`src/rtl/pipe_pkg.sv`:
```
// Shared pipeline definitions: hazard FSM encoding, register address width and NOP controls.
// Also used by the L1/L2 pipeline registers.
package pipe_pkg;

    localparam int unsigned REG_AW = 3;

    typedef logic [REG_AW-1:0] reg_addr_t;

    typedef enum logic [1:0] {
        StRun   = 2'd0,
        StStall = 2'd1,
        StFlush = 2'd2
    } hz_state_e;

    typedef struct packed {
        logic reg_write;
        logic mem_write;
        logic mem_read;
    } l2_ctrl_t;

    localparam l2_ctrl_t NOP_CTRL = '0;

endpackage

```
`src/rtl/pipe_hazard_ctrl_if.sv`:
```
// ID/EX hazard signals between the pipeline datapath (master) and the hazard controller (slave).
interface pipe_hazard_ctrl_if #(
    parameter int unsigned CNT_W = 16
);
    import pipe_pkg::*;

    logic             id_valid;
    reg_addr_t        id_ra;
    reg_addr_t        id_rb;
    logic             id_use_ra;
    logic             id_use_rb;
    logic             id_regwrite;
    reg_addr_t        id_rd;
    logic             ex_branch_taken;
    logic             pc_en;
    logic             l1_en;
    logic             l1_flush;
    logic             l2_bubble;
    logic             stall;
    logic [CNT_W-1:0] stall_cnt;
    logic [CNT_W-1:0] flush_cnt;
    logic             wdog_err;

    modport master (
        output id_valid, id_ra, id_rb, id_use_ra, id_use_rb, id_regwrite, id_rd,
               ex_branch_taken,
        input  pc_en, l1_en, l1_flush, l2_bubble, stall, stall_cnt, flush_cnt, wdog_err
    );

    modport slave (
        input  id_valid, id_ra, id_rb, id_use_ra, id_use_rb, id_regwrite, id_rd,
               ex_branch_taken,
        output pc_en, l1_en, l1_flush, l2_bubble, stall, stall_cnt, flush_cnt, wdog_err
    );

endinterface

```
`src/rtl/hz_scoreboard.sv`:
```
// Three-entry EX/MEM/WB shadow of pending register writes; flags a RAW hazard for the ID sources.
module hz_scoreboard
    import pipe_pkg::*;
(
    input  logic      clk,
    input  logic      rst,
    input  logic      id_valid,
    input  reg_addr_t id_ra,
    input  reg_addr_t id_rb,
    input  logic      id_use_ra,
    input  logic      id_use_rb,
    input  logic      id_regwrite,
    input  reg_addr_t id_rd,
    input  logic      l2_bubble,
    output logic      hazard
);

    logic      ex_valid_q, mem_valid_q, wb_valid_q;
    reg_addr_t ex_rd_q, mem_rd_q, wb_rd_q;
    logic      ex_valid_d;

    // The register file has no write-through, so WB still counts as pending.
    function automatic logic match(input reg_addr_t r,
                                   input logic ev, input reg_addr_t er,
                                   input logic mv, input reg_addr_t mr,
                                   input logic wv, input reg_addr_t wr);
        return (ev && er == r) || (mv && mr == r) || (wv && wr == r);
    endfunction

    assign ex_valid_d = id_regwrite & id_valid & ~l2_bubble;

    always_comb begin
        hazard = id_valid &
                 ((id_use_ra & match(id_ra, ex_valid_q, ex_rd_q, mem_valid_q, mem_rd_q,
                                     wb_valid_q, wb_rd_q)) |
                  (id_use_rb & match(id_rb, ex_valid_q, ex_rd_q, mem_valid_q, mem_rd_q,
                                     wb_valid_q, wb_rd_q)));
    end

    always_ff @(posedge clk) begin
        if (rst) begin
            ex_valid_q  <= 1'b0;
            mem_valid_q <= 1'b0;
            wb_valid_q  <= 1'b0;
            ex_rd_q     <= '0;
            mem_rd_q    <= '0;
            wb_rd_q     <= '0;
        end else begin
            ex_valid_q  <= ex_valid_d;
            ex_rd_q     <= id_rd;
            mem_valid_q <= ex_valid_q;
            mem_rd_q    <= ex_rd_q;
            wb_valid_q  <= mem_valid_q;
            wb_rd_q     <= mem_rd_q;
        end
    end

endmodule

```
`src/rtl/pipe_hazard_ctrl.sv`:
```
// Hazard controller: RAW stall, taken-branch flush, saturating event counters and stall watchdog.
module pipe_hazard_ctrl
    import pipe_pkg::*;
#(
    parameter int unsigned STALL_LIMIT = 4,
    parameter int unsigned CNT_W       = 16
) (
    input logic              clk,
    input logic              rst,
    pipe_hazard_ctrl_if.slave bus
);

    localparam logic [3:0] WdLimit = 4'(STALL_LIMIT);

    hz_state_e        state_q, state_d;
    logic [CNT_W-1:0] stall_cnt_q, flush_cnt_q;
    logic [3:0]       wd_cnt_q, wd_inc;
    logic             wdog_err_q;
    logic             hazard;
    logic             pc_en, l1_en, l1_flush, l2_bubble;

    hz_scoreboard u_sb (
        .clk         (clk),
        .rst         (rst),
        .id_valid    (bus.id_valid),
        .id_ra       (bus.id_ra),
        .id_rb       (bus.id_rb),
        .id_use_ra   (bus.id_use_ra),
        .id_use_rb   (bus.id_use_rb),
        .id_regwrite (bus.id_regwrite),
        .id_rd       (bus.id_rd),
        .l2_bubble   (l2_bubble),
        .hazard      (hazard)
    );

    // A taken branch kills the ID instruction, so its hazard is irrelevant.
    always_comb begin
        pc_en     = 1'b1;
        l1_en     = 1'b1;
        l1_flush  = 1'b0;
        l2_bubble = 1'b0;
        state_d   = StRun;
        if (bus.ex_branch_taken) begin
            l1_en     = 1'b0;
            l1_flush  = 1'b1;
            l2_bubble = 1'b1;
            state_d   = StFlush;
        end else if (hazard) begin
            pc_en     = 1'b0;
            l1_en     = 1'b0;
            l2_bubble = 1'b1;
            state_d   = StStall;
        end
    end

    assign wd_inc = wd_cnt_q + 4'd1;

    always_ff @(posedge clk) begin
        if (rst) begin
            state_q     <= StRun;
            stall_cnt_q <= '0;
            flush_cnt_q <= '0;
            wd_cnt_q    <= '0;
            wdog_err_q  <= 1'b0;
        end else begin
            state_q <= state_d;
            if (state_d == StStall && stall_cnt_q != '1) begin
                stall_cnt_q <= stall_cnt_q + 1'b1;
            end
            if (bus.ex_branch_taken && flush_cnt_q != '1) begin
                flush_cnt_q <= flush_cnt_q + 1'b1;
            end
            if (state_q == StStall) begin
                if (wd_cnt_q != 4'hF) begin
                    wd_cnt_q <= wd_inc;
                end
                if (wd_inc == WdLimit) begin
                    wdog_err_q <= 1'b1;
                end
            end else begin
                wd_cnt_q <= '0;
            end
        end
    end

    assign bus.pc_en     = pc_en;
    assign bus.l1_en     = l1_en;
    assign bus.l1_flush  = l1_flush;
    assign bus.l2_bubble = l2_bubble;
    assign bus.stall     = (state_q == StStall);
    assign bus.stall_cnt = stall_cnt_q;
    assign bus.flush_cnt = flush_cnt_q;
    assign bus.wdog_err  = wdog_err_q;

endmodule

```
`src/flat_wrapper.sv`:
```
// flat-port wrapper written by rule: the top's interface ports become plain ports
module pipe_hazard_ctrl_flat import pipe_pkg::*;
#(
    parameter int unsigned STALL_LIMIT = 4,
    parameter int unsigned CNT_W       = 16
)
  (clk, rst, bus_id_valid, bus_id_ra, bus_id_rb, bus_id_use_ra, bus_id_use_rb, bus_id_regwrite, bus_id_rd, bus_ex_branch_taken, bus_pc_en, bus_l1_en, bus_l1_flush, bus_l2_bubble, bus_stall, bus_stall_cnt, bus_flush_cnt, bus_wdog_err);
  pipe_hazard_ctrl_if #(.CNT_W(CNT_W)) bus_i ();
  input logic clk;
  input logic rst;
  input wire logic [$bits(bus_i.id_valid)-1:0] bus_id_valid;
  input wire logic [$bits(bus_i.id_ra)-1:0] bus_id_ra;
  input wire logic [$bits(bus_i.id_rb)-1:0] bus_id_rb;
  input wire logic [$bits(bus_i.id_use_ra)-1:0] bus_id_use_ra;
  input wire logic [$bits(bus_i.id_use_rb)-1:0] bus_id_use_rb;
  input wire logic [$bits(bus_i.id_regwrite)-1:0] bus_id_regwrite;
  input wire logic [$bits(bus_i.id_rd)-1:0] bus_id_rd;
  input wire logic [$bits(bus_i.ex_branch_taken)-1:0] bus_ex_branch_taken;
  output wire logic [$bits(bus_i.pc_en)-1:0] bus_pc_en;
  output wire logic [$bits(bus_i.l1_en)-1:0] bus_l1_en;
  output wire logic [$bits(bus_i.l1_flush)-1:0] bus_l1_flush;
  output wire logic [$bits(bus_i.l2_bubble)-1:0] bus_l2_bubble;
  output wire logic [$bits(bus_i.stall)-1:0] bus_stall;
  output wire logic [$bits(bus_i.stall_cnt)-1:0] bus_stall_cnt;
  output wire logic [$bits(bus_i.flush_cnt)-1:0] bus_flush_cnt;
  output wire logic [$bits(bus_i.wdog_err)-1:0] bus_wdog_err;
  assign bus_i.id_valid = bus_id_valid;
  assign bus_i.id_ra = bus_id_ra;
  assign bus_i.id_rb = bus_id_rb;
  assign bus_i.id_use_ra = bus_id_use_ra;
  assign bus_i.id_use_rb = bus_id_use_rb;
  assign bus_i.id_regwrite = bus_id_regwrite;
  assign bus_i.id_rd = bus_id_rd;
  assign bus_i.ex_branch_taken = bus_ex_branch_taken;
  assign bus_pc_en = bus_i.pc_en;
  assign bus_l1_en = bus_i.l1_en;
  assign bus_l1_flush = bus_i.l1_flush;
  assign bus_l2_bubble = bus_i.l2_bubble;
  assign bus_stall = bus_i.stall;
  assign bus_stall_cnt = bus_i.stall_cnt;
  assign bus_flush_cnt = bus_i.flush_cnt;
  assign bus_wdog_err = bus_i.wdog_err;
  pipe_hazard_ctrl #(.STALL_LIMIT(STALL_LIMIT), .CNT_W(CNT_W)) u_core (.clk(clk), .rst(rst), .bus(bus_i));
endmodule
```
`config.mk`:
```
export PLATFORM = ihp-sg13g2
export DESIGN_NAME = pipe_hazard_ctrl_flat
export DESIGN_NICKNAME = d
export VERILOG_FILES = /design/src/rtl/pipe_pkg.sv /design/src/rtl/pipe_hazard_ctrl_if.sv /design/src/rtl/hz_scoreboard.sv /design/src/rtl/pipe_hazard_ctrl.sv /design/src/flat_wrapper.sv
export SDC_FILE = /design/constraint.sdc
export NUM_CORES = 1
export LEC_CHECK = 0
export ABC_AREA = 1
export BUFFER_PORTS_ARGS = -buffer_cell sg13g2_buf_2
export CAP_MARGIN = 20
export CORE_ASPECT_RATIO = 1.4
export CORE_MARGIN = 30
export CORE_UTILIZATION = 35
export DETAILED_ROUTE_END_ITERATION = 16
export REMOVE_ABC_BUFFERS = 1
export SLEW_MARGIN = 40
export SYNTH_ARGS = -nofsm -noshare
export SYNTH_HDL_FRONTEND = slang
export SYNTH_SLANG_ARGS = --single-unit
```
`constraint.sdc`:
```
create_clock -name clk -period 3.4 [get_ports clk]
set_input_delay 0.17 -clock clk [delete_from_list [all_inputs] [get_ports clk]]
set_output_delay 0.17 -clock clk [all_outputs]
set_load 0.05 [all_outputs]
```
* Word level (Yosys, flattened, before mapping)
Index checks and enable logic that the tools add are counted. W data, S select, Z words.
Operators by class: $add $sub $neg 3, eq/ne operators 12, muxes and demuxes 8, bitwise operators 8, reductions and logical operators 14
Operators by type and width (count):
- $add A16 B1 Y16 const B | 2
- $ne A16 B16 Y1 const B | 2
- $eq A3 B3 Y1 | 6
- $logic_and A1 B1 Y1 | 8
- $mux W1 | 7
- $and A1 B1 Y1 | 5
- $add A4 B1 Y4 const B | 1
- $eq A2 B1 Y1 const B | 2
- $eq A4 B3 Y1 const B | 1
- $logic_or A1 B1 Y1 | 4
- $ne A4 B4 Y1 const B | 1
- $mux W2 | 1
- $not A1 Y1 | 2
- $reduce_and A2 Y1 | 1
- $reduce_or A2 Y1 | 1
- $or A1 B1 Y1 | 1
Word-level totals: flip-flop bits (word level) 51, output and inout bits 38, logic and storage cells 56

* Logic depth before layout (Yosys ltp)
Gate-level depths: netlist of the first run.
word-level depth 11, mapped depth 14

* Hierarchy
From an unflattened synthesis of the first run, not the netlist that was laid out.
Unflattened totals: cell total of the unflattened synthesis 342, area total of the unflattened synthesis 5102.1 um^2
By module, submodules not included:
- pipe_hazard_ctrl | times used 1, cells an instance 252, area each 3781.2 um^2, seq. area each 1910.6 um^2
- hz_scoreboard | times used 1, cells an instance 90, area each 1320.9 um^2, seq. area each 587.9 um^2

* Worst setup path before layout of the first run
OpenSTA, ideal clock, no wires.
path type flip-flop to flip-flop, start register u_core.flush_cnt_q[1] (netlist: u_core.bus.flush_cnt[1]), end register u_core.flush_cnt_q[0] (netlist: u_core.bus.flush_cnt[0]), data arrival time 1.579 ns, data required time 3.280 ns, slack 1.701 ns, cell stages (with the launch flop) 12, buffers on the path 2, cell sequence dfrbpq_1 nand2_2 nor3_2 nand4_1 nor3_2 nand4_1 nor3_2 nand3_1 buf_4 buf_8 a21oi_2 nor2b_2
On the way: word-level cells in the longest chain between the ends 2
Ends and longest elaborated chain:
- start, declared | line pipe_hazard_ctrl.sv:16 | logic [CNT_W-1:0] stall_cnt_q, flush_cnt_q;
- start signal, assigned | line pipe_hazard_ctrl.sv:71 | flush_cnt_q <= flush_cnt_q + 1'b1;
- $ne A16 B16 Y1 | line pipe_hazard_ctrl.sv:70 | if (bus.ex_branch_taken && flush_cnt_q != '1) begin
- $logic_and A1 B1 Y1 | line pipe_hazard_ctrl.sv:70
No other way between the ends. A chain may end at the register's enable or synchronous reset.

* Worst setup path in the final report of the first run
start register u_core.flush_cnt_q[1] (netlist: u_core.bus.flush_cnt[1]), end register u_core.flush_cnt_q[1] (netlist: u_core.bus.flush_cnt[1])
On the way: word-level cells in the longest chain between the ends 2
Ends and longest elaborated chain:
- branches (longest 2 deep; another with $add A16 B1 Y16)
Several ways; the timed one is not identified.

==> results by stage, run 1 <==
STA:
- Derived from the worst setup path, the maximum achievable clock frequency is 0.490 GHz.
- For the pin with the worst max-slew slack, the measured transition is 0.230 ns.
- Setup repair after global routing left no endpoint under its margin.
- The number of max-fanout violations in the final report is 0.
- The setup violation total in the final timing report is 0.
- The total count of hold-check failures in the final report is 0.
- Summed over all failing endpoints, the final setup total negative slack is 0 ns.
- Across all setup checks in the final design, the least slack found is 1.36 ns.
- The final period utilization is 0.600.
- The worst path needs 2.04 ns of the cycle, external delays included.
- Headroom to the max-slew limit came out at 0.908.
- The tightest hold margin is 0.141 ns.
- The clock skew is 0.00207 ns.
- The number of max-slew violations in the final report came to 0.

Drt:
- For this run, design rule violations remaining after detail routing come to 0.
- Dividing the detail-routed wire length by the instance count gives 21.2 um.
- The routed layout has 2,250 vias.
- The residual antenna-violating net count after detailed routing is 0.
- The iteration-0 DRC count of the detailed router is 109.
- The post-detailed-route via-to-cell ratio is 5.00.
- For this run, the detailed router's first-pass iteration total came to 4.
- The routed wire length is 9.56 mm.

Worst setup path:
- In this run the worst path has a maximum fanout of 8.
- The data arrival time of the critical path is 2.10 ns.
- The count of cells along the worst register-to-register path is 12.
- The worst setup path is captured at a flop.
- The worst setup path is of the reg -> reg kind.
- STA puts the critical path data required time at 3.46 ns.
- The most critical setup path has its startpoint at u_core.bus.flush_cnt[1].
- Across all register-to-register paths, the minimum setup slack is 1.36 ns.
- The reg-to-reg startpoint is u_core.bus.flush_cnt[1].
- The endpoint of the worst-slack reg-to-reg timing path is u_core.bus.flush_cnt[1].
- STA classifies the critical path startpoint as a flop.

Logic synthesis:
- The proportion of netlist area held by the largest area contributor is 0.499.
- After synthesis the netlist holds a flip-flop and latch count of 51.
- The most frequently used flop master after synthesis is dfrbpq_1.
- For this run, the number of Yosys warnings is 1.
- A synthesized cell averages 15.0 um^2.
- dfrbpq_1 takes more of the synthesized area than any other cell.
- The gate count after technology mapping is 333.
- Counting distinct cell types in the post-synthesis netlist gives 27.
- Of the synthesized area, sequential elements account for 0.499.
- The synthesized cell area is 0.00501 mm^2.
- The most numerous cell in the Yosys netlist is dfrbpq_1.
- The commonest cells after synthesis are dfrbpq_1 (51), nand2_1 (50), inv_1 (40).
- Yosys attributes the largest share of cell area to dfrbpq_1 (50%), nand2_1 (7.2%), xnor2_1 (6.4%).

GRT:
- The aggregate global routing overflow is 0.
- For this run, the total global-route usage over all layers was measured as 0.0423.
- Entering global routing, the biggest net connects 9 pins.
- The global-route wire length before repair is 15.2 mm.
- The via count of the first global-routing pass came to 2,358.
- The initial antenna violation count is 0.

Clock tree:
- The clock edge transition at the registers on the reported setup and hold paths is 0.03 ns.
- The cts-stage hold buffer count is 0.
- The clock latency on the worst-skew pair is 0.18 ns.
- TritonCTS built the clock tree.
- The H-tree was split into 3 levels.
- Post-CTS timing repair inserted 0 buffers for setup.
- The root buffer cell is buf_8.
- Clock tree synthesis found a total of 51 sinks.
- Post-CTS repair changed the size of 0 cells.
- The maximum buffer depth of the clock tree is 2.
- The number of clock buffers added by TritonCTS is 9.

Layout:
- In the final layout, the share of cells above drive strength 1 is 0.187.
- The net count of the finished layout is 463.
- In the final layout, the multi-input gates occupy 0.00213 mm^2.
- The sequential cell area is 0.00250 mm^2.
- The antenna cell count is 0.
- The number of filler instances in the final layout is 900.
- The finished cells cover 0.00605 mm^2.
- Relative to the synthesized area, the layout overhead comes to 20.6%.

Pwr:
- The total power per unit cell area is 207 mW/mm^2.
- Of the total power, the share spent switching nets is 0.164.
- The static leakage power is 522 nW.
- The share of total power dissipated in the clock network is 0.283.
- Of the total power, registers draw 0.663.
- The switching component of the power is 0.000205 W.
- The internal power summed over all cells is 0.00105 W.
- The worst-case IR drop observed on VDD is 0.00284 V.
- Of the total power, combinational logic draws 0.054.

Die:
- The tap cell count is 0.
- The die covers 0.0325 mm^2.
- The number of rows created at floorplan is 37.
- The floorplan step defined a core boundary enclosing 0.0141 mm^2.
- The die span in x is 161 um.
- In this run the vertical extent of the chip is 202 um.
- The top-level I/O count is 54.
- The initial core utilization is 0.355.

Place:
- The count of buffers added on input and output ports is 53.
- Detailed placement finished with a half-perimeter wire length of 7.74 mm.
- The routability congestion estimate is 0.522.
- The worst-case setup slack after placement is 1.36 ns.
- After detailed placement, the total cell area comes to 0.00581 mm^2.

Worst hold path:
- In this run the most critical hold path is launched from bus_id_rd[2].
- The worst hold path depth is 2.
- The capture endpoint of the worst hold path is u_core.u_sb.ex_rd_q[2].
- The class of the tightest hold or removal check is in -> reg.

Run:
- The max-capacitance violation count is 0.

Run status:
- The run finished with clean final reports.
-- power groups by stage --
stage	combinational [W]	clock, W	sequential, W
final	0.0000671	0.000354	0.000829
after CTS	0.0000672	0.000368	0.000829
after detailed placement	0.0000670	0	0.000837
after floorplan	0.0000336	0	0.000843
after global routing	0.0000748	0.000387	0.000829
after global placement	0.0000665	0	0.000837
-- metal layers --
layer / vias to the layer above / GRT usage / wire length, um
Metal3: 16 / 0.0586 / 3690
Metal5: - / 0 / 0
Metal1: 1280 / - / -
Metal2: 954 / 0.118 / 5770
Metal4: 0 / 0 / 106
-- cells in the final DEF, fill, tap and decap left out, drive strengths merged --
cell type | netlist | routed
buf | 12 | 74
nand2 | 55 | 55
dfrbpq | 51 | 51
tiehi | 1 | 51
inv | 42 | 47
nor2 | 43 | 43
nand3 | 32 | 32
a21oi | 31 | 31
xnor2 | 22 | 22
nor2b | 13 | 13
nor3 | 12 | 12
nand4 | 8 | 8
nand2b | 4 | 4
xor2 | 3 | 3
o21ai | 2 | 2
a22oi | 1 | 1
a21o | 1 | 1
-- flip-flops by register name, summed over array words and instances, names as in the netlist --
name	count
u_core.bus.wdog_err	1
u_core.u_sb.wb_rd_q	3
u_core.u_sb.mem_valid_q	1
u_core.u_sb.mem_rd_q	3
u_core.bus.flush_cnt	16
u_core.u_sb.wb_valid_q	1
u_core.u_sb.ex_rd_q	3
u_core.state_q	2
u_core.bus.stall_cnt	16
u_core.wd_cnt_q	4
u_core.u_sb.ex_valid_q	1
-- cell families (layout without fill, tap and decap cells) --
| group | Yosys count | count (layout) | synth area share |
|---|---|---|---|
| AO/OA/AOI/OAI | 35 | 35 | 0.0655 |
| buffers and inverters | 54 | 121 | 0.0742 |
| flip-flops | 51 | 51 | 0.499 |
| other | 1 | 51 | 0.00145 |
| AND/OR/NAND/NOR | 167 | 167 | 0.288 |
| XOR/XNOR | 25 | 25 | 0.0724 |
-- worst max-delay path by stage --
stage                               to
6_report       u_core.bus.flush_cnt[1]
4_1_cts        u_core.bus.flush_cnt[1]
2_1_floorplan  u_core.bus.flush_cnt[5]
5_1_grt        u_core.bus.flush_cnt[1]
3_5_place_dp   u_core.bus.flush_cnt[1]
3_3_place_gp   u_core.bus.flush_cnt[1]
-- worst max-delay path, cell delays in order (launching register included) --
cell,delay [ns]
dfrbpq_1,0.22
nand2_2,0.08
nor3_2,0.12
nand4_1,0.22
nor3_2,0.13
nand4_1,0.23
nor3_2,0.15
nand3_1,0.19
buf_1,0.18
buf_1,0.18
nand3_1,0.10
nand2_1,0.06
nor2_1,0.05
-- through the flow --
| step | utilization | std cells | power [W] |
|---|---|---|---|
| floorplan | - | 371 | 0.000877 |
| global placement | 0.412 | 436 | 0.000903 |
| detailed placement | 0.412 | 436 | 0.000904 |
| CTS | 0.429 | 450 | 0.00126 |
| global route | 0.429 | 450 | 0.00129 |
| finish | 0.429 | 450 | 0.00125 |
-- area by class of cell --
type	instances	share of cell area
clock buffer	9	0.0351
multi-input combinational	227	0.353
inverter	42	0.0390
clock inverter	5	0.00450
tie	51	0.0612
sequential	51	0.413
timing repair buffer	65	0.0939
Power figures use the tool's default switching activity.
==> run 2: changes to the inputs <==
Settings changed: ABC_AREA 1 to 0.
Clock period 3.4 ns to 2 ns, I/O delays scaled along.
==> run 2 against run 1 <==
Against the previous run: via count is 6.1% lower; cell area fell by 3.6%; clock skew up 0.0048 ns; clock power is 14% higher; largest cell class unchanged; highest routed layer unchanged.
==> results by stage, run 2 <==
Worst hold path:
- The class of the tightest hold or removal check was in -> reg (unchanged).
- The worst hold path depth is 2 (unchanged).

Worst setup path:
- The count of cells along the worst register-to-register path was 7 (was 12).
- The required time of the critical path is 1.90 ns (was 3.46 ns).
- The category of the worst setup path capture point is an output pin (was flop).
- The path type of the worst setup path is reg -> out (was reg -> reg).
- The kind of start point of the critical path is a flop (unchanged).
- The worst-path maximum fanout is 7 (was 8).
- The data arrival time of the critical path is 1.43 ns (was 2.10 ns).

Logic synthesis:
- The proportion of netlist area held by the largest area contributor is 0.524 (was 0.499).
- The most frequently used flop master after synthesis was dfrbpq_1 (unchanged).
- The main combinational cell family by area after synthesis is simple AND/OR/NAND/NOR gates (unchanged).
- The library cell occupying the most area in the post-synthesis netlist is dfrbpq_1 (unchanged).
- The synthesized cell area is 0.00477 mm^2 (was 0.00501 mm^2).
- The post-synthesis sequential element count came to 51 (unchanged).
- The simple-gate share of the synthesized area is 0.255 (was 0.288).
- The synthesized area per cell is 17.0 um^2 (was 15.0 um^2).
- The gate count after technology mapping is 281 (was 333).
- The sequential-to-total area share from yosys stat is 0.524 (was 0.499).
- The count of distinct cell types in the synthesized netlist was 28 (was 27).
- The number of warnings issued by yosys is 1 (unchanged).
- The most numerous cell in the Yosys netlist is dfrbpq_1 (unchanged).
- The xor/xnor cell area share of the yosys netlist was 0.0944 (was 0.0724).
- The multiplexer area fraction after synthesis came to 0.0156 (was 0).
- The synthesized-area fraction occupied by ao, oa, aoi and oai cells was 0.0692 (was 0.0655).
- Commonest cells post-synth: dfrbpq_1 (51), xnor2_1 (30), nor2_1 (28) (was dfrbpq_1 (51), nand2_1 (50), inv_1 (40)).
- Leading post-synthesis cells by cell area: dfrbpq_1 (52%), xnor2_1 (9.1%), nor2_1 (4.3%) (was dfrbpq_1 (50%), nand2_1 (7.2%), xnor2_1 (6.4%)).

GRT:
- The initial antenna violation count is 0 (unchanged).
- The overall global routing resource usage is 0.0416 (was 0.0423).
- The global-route wire length before repair came to 14.4 mm (was 15.2 mm).
- The via count of the first global-routing pass was 2,138 (was 2,358).
- The maximum number of pins on one net before global-route repair is 9 (unchanged).
- The aggregate global routing overflow is 0 (unchanged).

STA:
- The final worst setup slack is 0.469 ns (was 1.36 ns).
- The final sum of negative setup slack was 0 ns (unchanged).
- The setup violation total in the final timing report is 0 (unchanged).
- Dividing the final minimum period by the clock period gives 0.765.
- The number of max-slew violations in the final report was 0 (unchanged).
- The shortest period the worst path allows is 1.53 ns.
- The actual slew at the worst max-slew pin is 0.313 ns (was 0.230 ns).
- The worst relative slew slack was 0.875 (was 0.908).
- The total count of hold-check failures in the final report came to 0 (unchanged).
- Setup repair after global routing missed its margin: false (unchanged).
- The number of max-fanout violations in the final report came to 0 (unchanged).
- The maximum clock rate is 0.653 GHz.
- The clock skew is 0.00688 ns (was 0.00207 ns).

Drt:
- The average wire per standard cell is 23.0 um (was 21.2 um).
- The routed wire length is 9.25 mm (was 9.56 mm).
- The DRC violation count after routing is 0 (unchanged).
- The number of detailed-routing iterations run before antenna repair is 4 (unchanged).
- The total number of vias is 2,113 (was 2,250).
- The post-detailed-route via-to-cell ratio was 5.26 (was 5.00).
- The residual antenna-violating net count after detailed routing is 0 (unchanged).
- The iteration-0 DRC count of the detailed router is 147 (was 109).

Run status:
- Outcome: finished clean (unchanged).

Place:
- The half-perimeter wire length of the detailed placement result is 7.54 mm (was 7.74 mm).
- The routability congestion estimate came to 0.487 (was 0.522).
- The worst-case setup slack after placement was 0.631 ns (was 1.36 ns).
- The total of buffers placed on input and output ports is 53 (unchanged).
- The number of placed cells counting well taps came to 384 (was 436).

Layout:
- The antenna cell count is 0 (unchanged).
- The final cell count without fillers came to 402 (was 450).
- The most common cell after layout, fill and taps aside is buf_2 (unchanged).
- The final-stage net count is 415 (was 463).
- The core utilization of the finished layout came to 0.435 (was 0.429).
- Most used cells in the layout excluding fill and tap cells: buf_2 (53), dfrbpq_1 (51), tiehi (51) (unchanged).
- The layout overhead on the synthesized area is 22.2% (was 20.6%).
- The fraction of layout cells with a size suffix above 1 is 0.164 (was 0.187).

Die:
- The die span in x came to 159 um (was 161 um).
- The chip height is 198 um (was 202 um).
- The full die area is 0.0314 mm^2 (was 0.0325 mm^2).
- The number of rows created at floorplan is 36 (was 37).
- The top-level I/O count came to 54 (unchanged).
- The tap cell count was 0 (unchanged).
- The initial core utilization is 0.356 (was 0.355).
- The floorplan core area is 0.0134 mm^2 (was 0.0141 mm^2).

Clock tree:
- The clock edge transition at the registers on the reported setup and hold paths came to 0.05 ns (was 0.03 ns).
- The clock sink count is 51 (unchanged).
- The maximum buffer depth of the clock tree is 2 (unchanged).
- The CTS H-tree depth is 3 (unchanged).
- The root buffer cell is buf_4 (was buf_8).
- The number of setup buffers added after CTS is 0 (unchanged).
- The CTS tree is done (unchanged).
- The number of clock buffers inserted by TritonCTS came to 9 (unchanged).
- The clock latency on the worst-skew pair is 0.24 ns (was 0.18 ns).

Pwr:
- The static leakage power is 491 nW (was 522 nW).
- The total power per unit cell area is 325 mW/mm^2 (was 207 mW/mm^2).
- The peak supply drop was 0.00192 V (was 0.00284 V).

Run:
- The max-capacitance violation count is 0 (unchanged).
==> run 2: changes by cell type in the layout (fill, tap and decap cells not counted), sizes merged, moves of 9 or more <==
cell   previous run  this run
nand2            55        12
inv              47        24
nand3            32        13
o21ai             2        17
a21oi            31        17
nor2             43        29
and4              0         9
==> run 2: power breakdown <==
group	internal (W)	switching [W]	total, W
clock	0.000173	0.000228	0.000402
sequential	0.00139	0.00000673	0.00139
combinational	0.0000373	0.0000596	0.0000970
==> run 2: worst max-delay path, stage by stage, from the launching register on <==
cell,delay [ns]
dfrbpq_1,0.21
xnor2_1,0.11
nand4_1,0.14
nand3_1,0.10
a22oi_1,0.21
o21ai_1,0.23
buf_2,0.21
==> run 2: final cells by class <==
class / instances / area, um^2
fill: 838 / 7560
sequential: 51 / 2500
multi-input combinational: 199 / 2070
timing repair buffer: 68 / 626
tie: 51 / 370
clock buffer: 9 / 131
inverter: 19 / 103
clock inverter: 5 / 27.2
==> run 2: kinds of logic after synthesis <==
group	after synthesis
other	1
DFF	51
muxes	4
buffers and inverters	30
and+or+nand+nor	128
AOI/OAI and AO/OA	36
xor gates and xnor gates	31
==> run 2: repair_timing <==
action | CTS | global route
hold endpoints to repair | 3 | 1
hold buffers | 3 | 1
resized for setup | 0 | 0
==> run 2: final timing paths <==
kind,startpoint,to,slack (ns)
hold / removal,rst,u_core.bus.stall_cnt[12],0.03
setup reg to reg,u_core.bus.stall_cnt[11],u_core.bus.stall_cnt[2],0.62
hold reg to reg,u_core.bus.wdog_err,u_core.bus.wdog_err,0.30
setup / recovery,u_core.u_sb.wb_rd_q[0],bus_l2_bubble,0.47
==> run 2: per-layer routing <==
metal	part of all wire	global-route usage	vias up	wire length, um
Metal1	-	-	1185	-
Metal2	0.64	0.127	907	5910
Metal3	0.35	0.0498	21	3220
Metal4	0.013	0	0	124
Metal5	0	0	-	0
==> run 2: through the flow <==
stage / hold slack (ns) / instance area (um^2) / total power, W
6_report: 0.0332 / 5830 / 0.00189
5_1_grt: 0.0189 / 5830 / 0.00196
4_1_cts: 0.000908 / 5810 / 0.00191
3_5_place_dp: 0.255 / 5600 / 0.00151
3_3_place_gp: 0.253 / 5600 / 0.00151
2_1_floorplan: 0.153 / 5040 / 0.00146
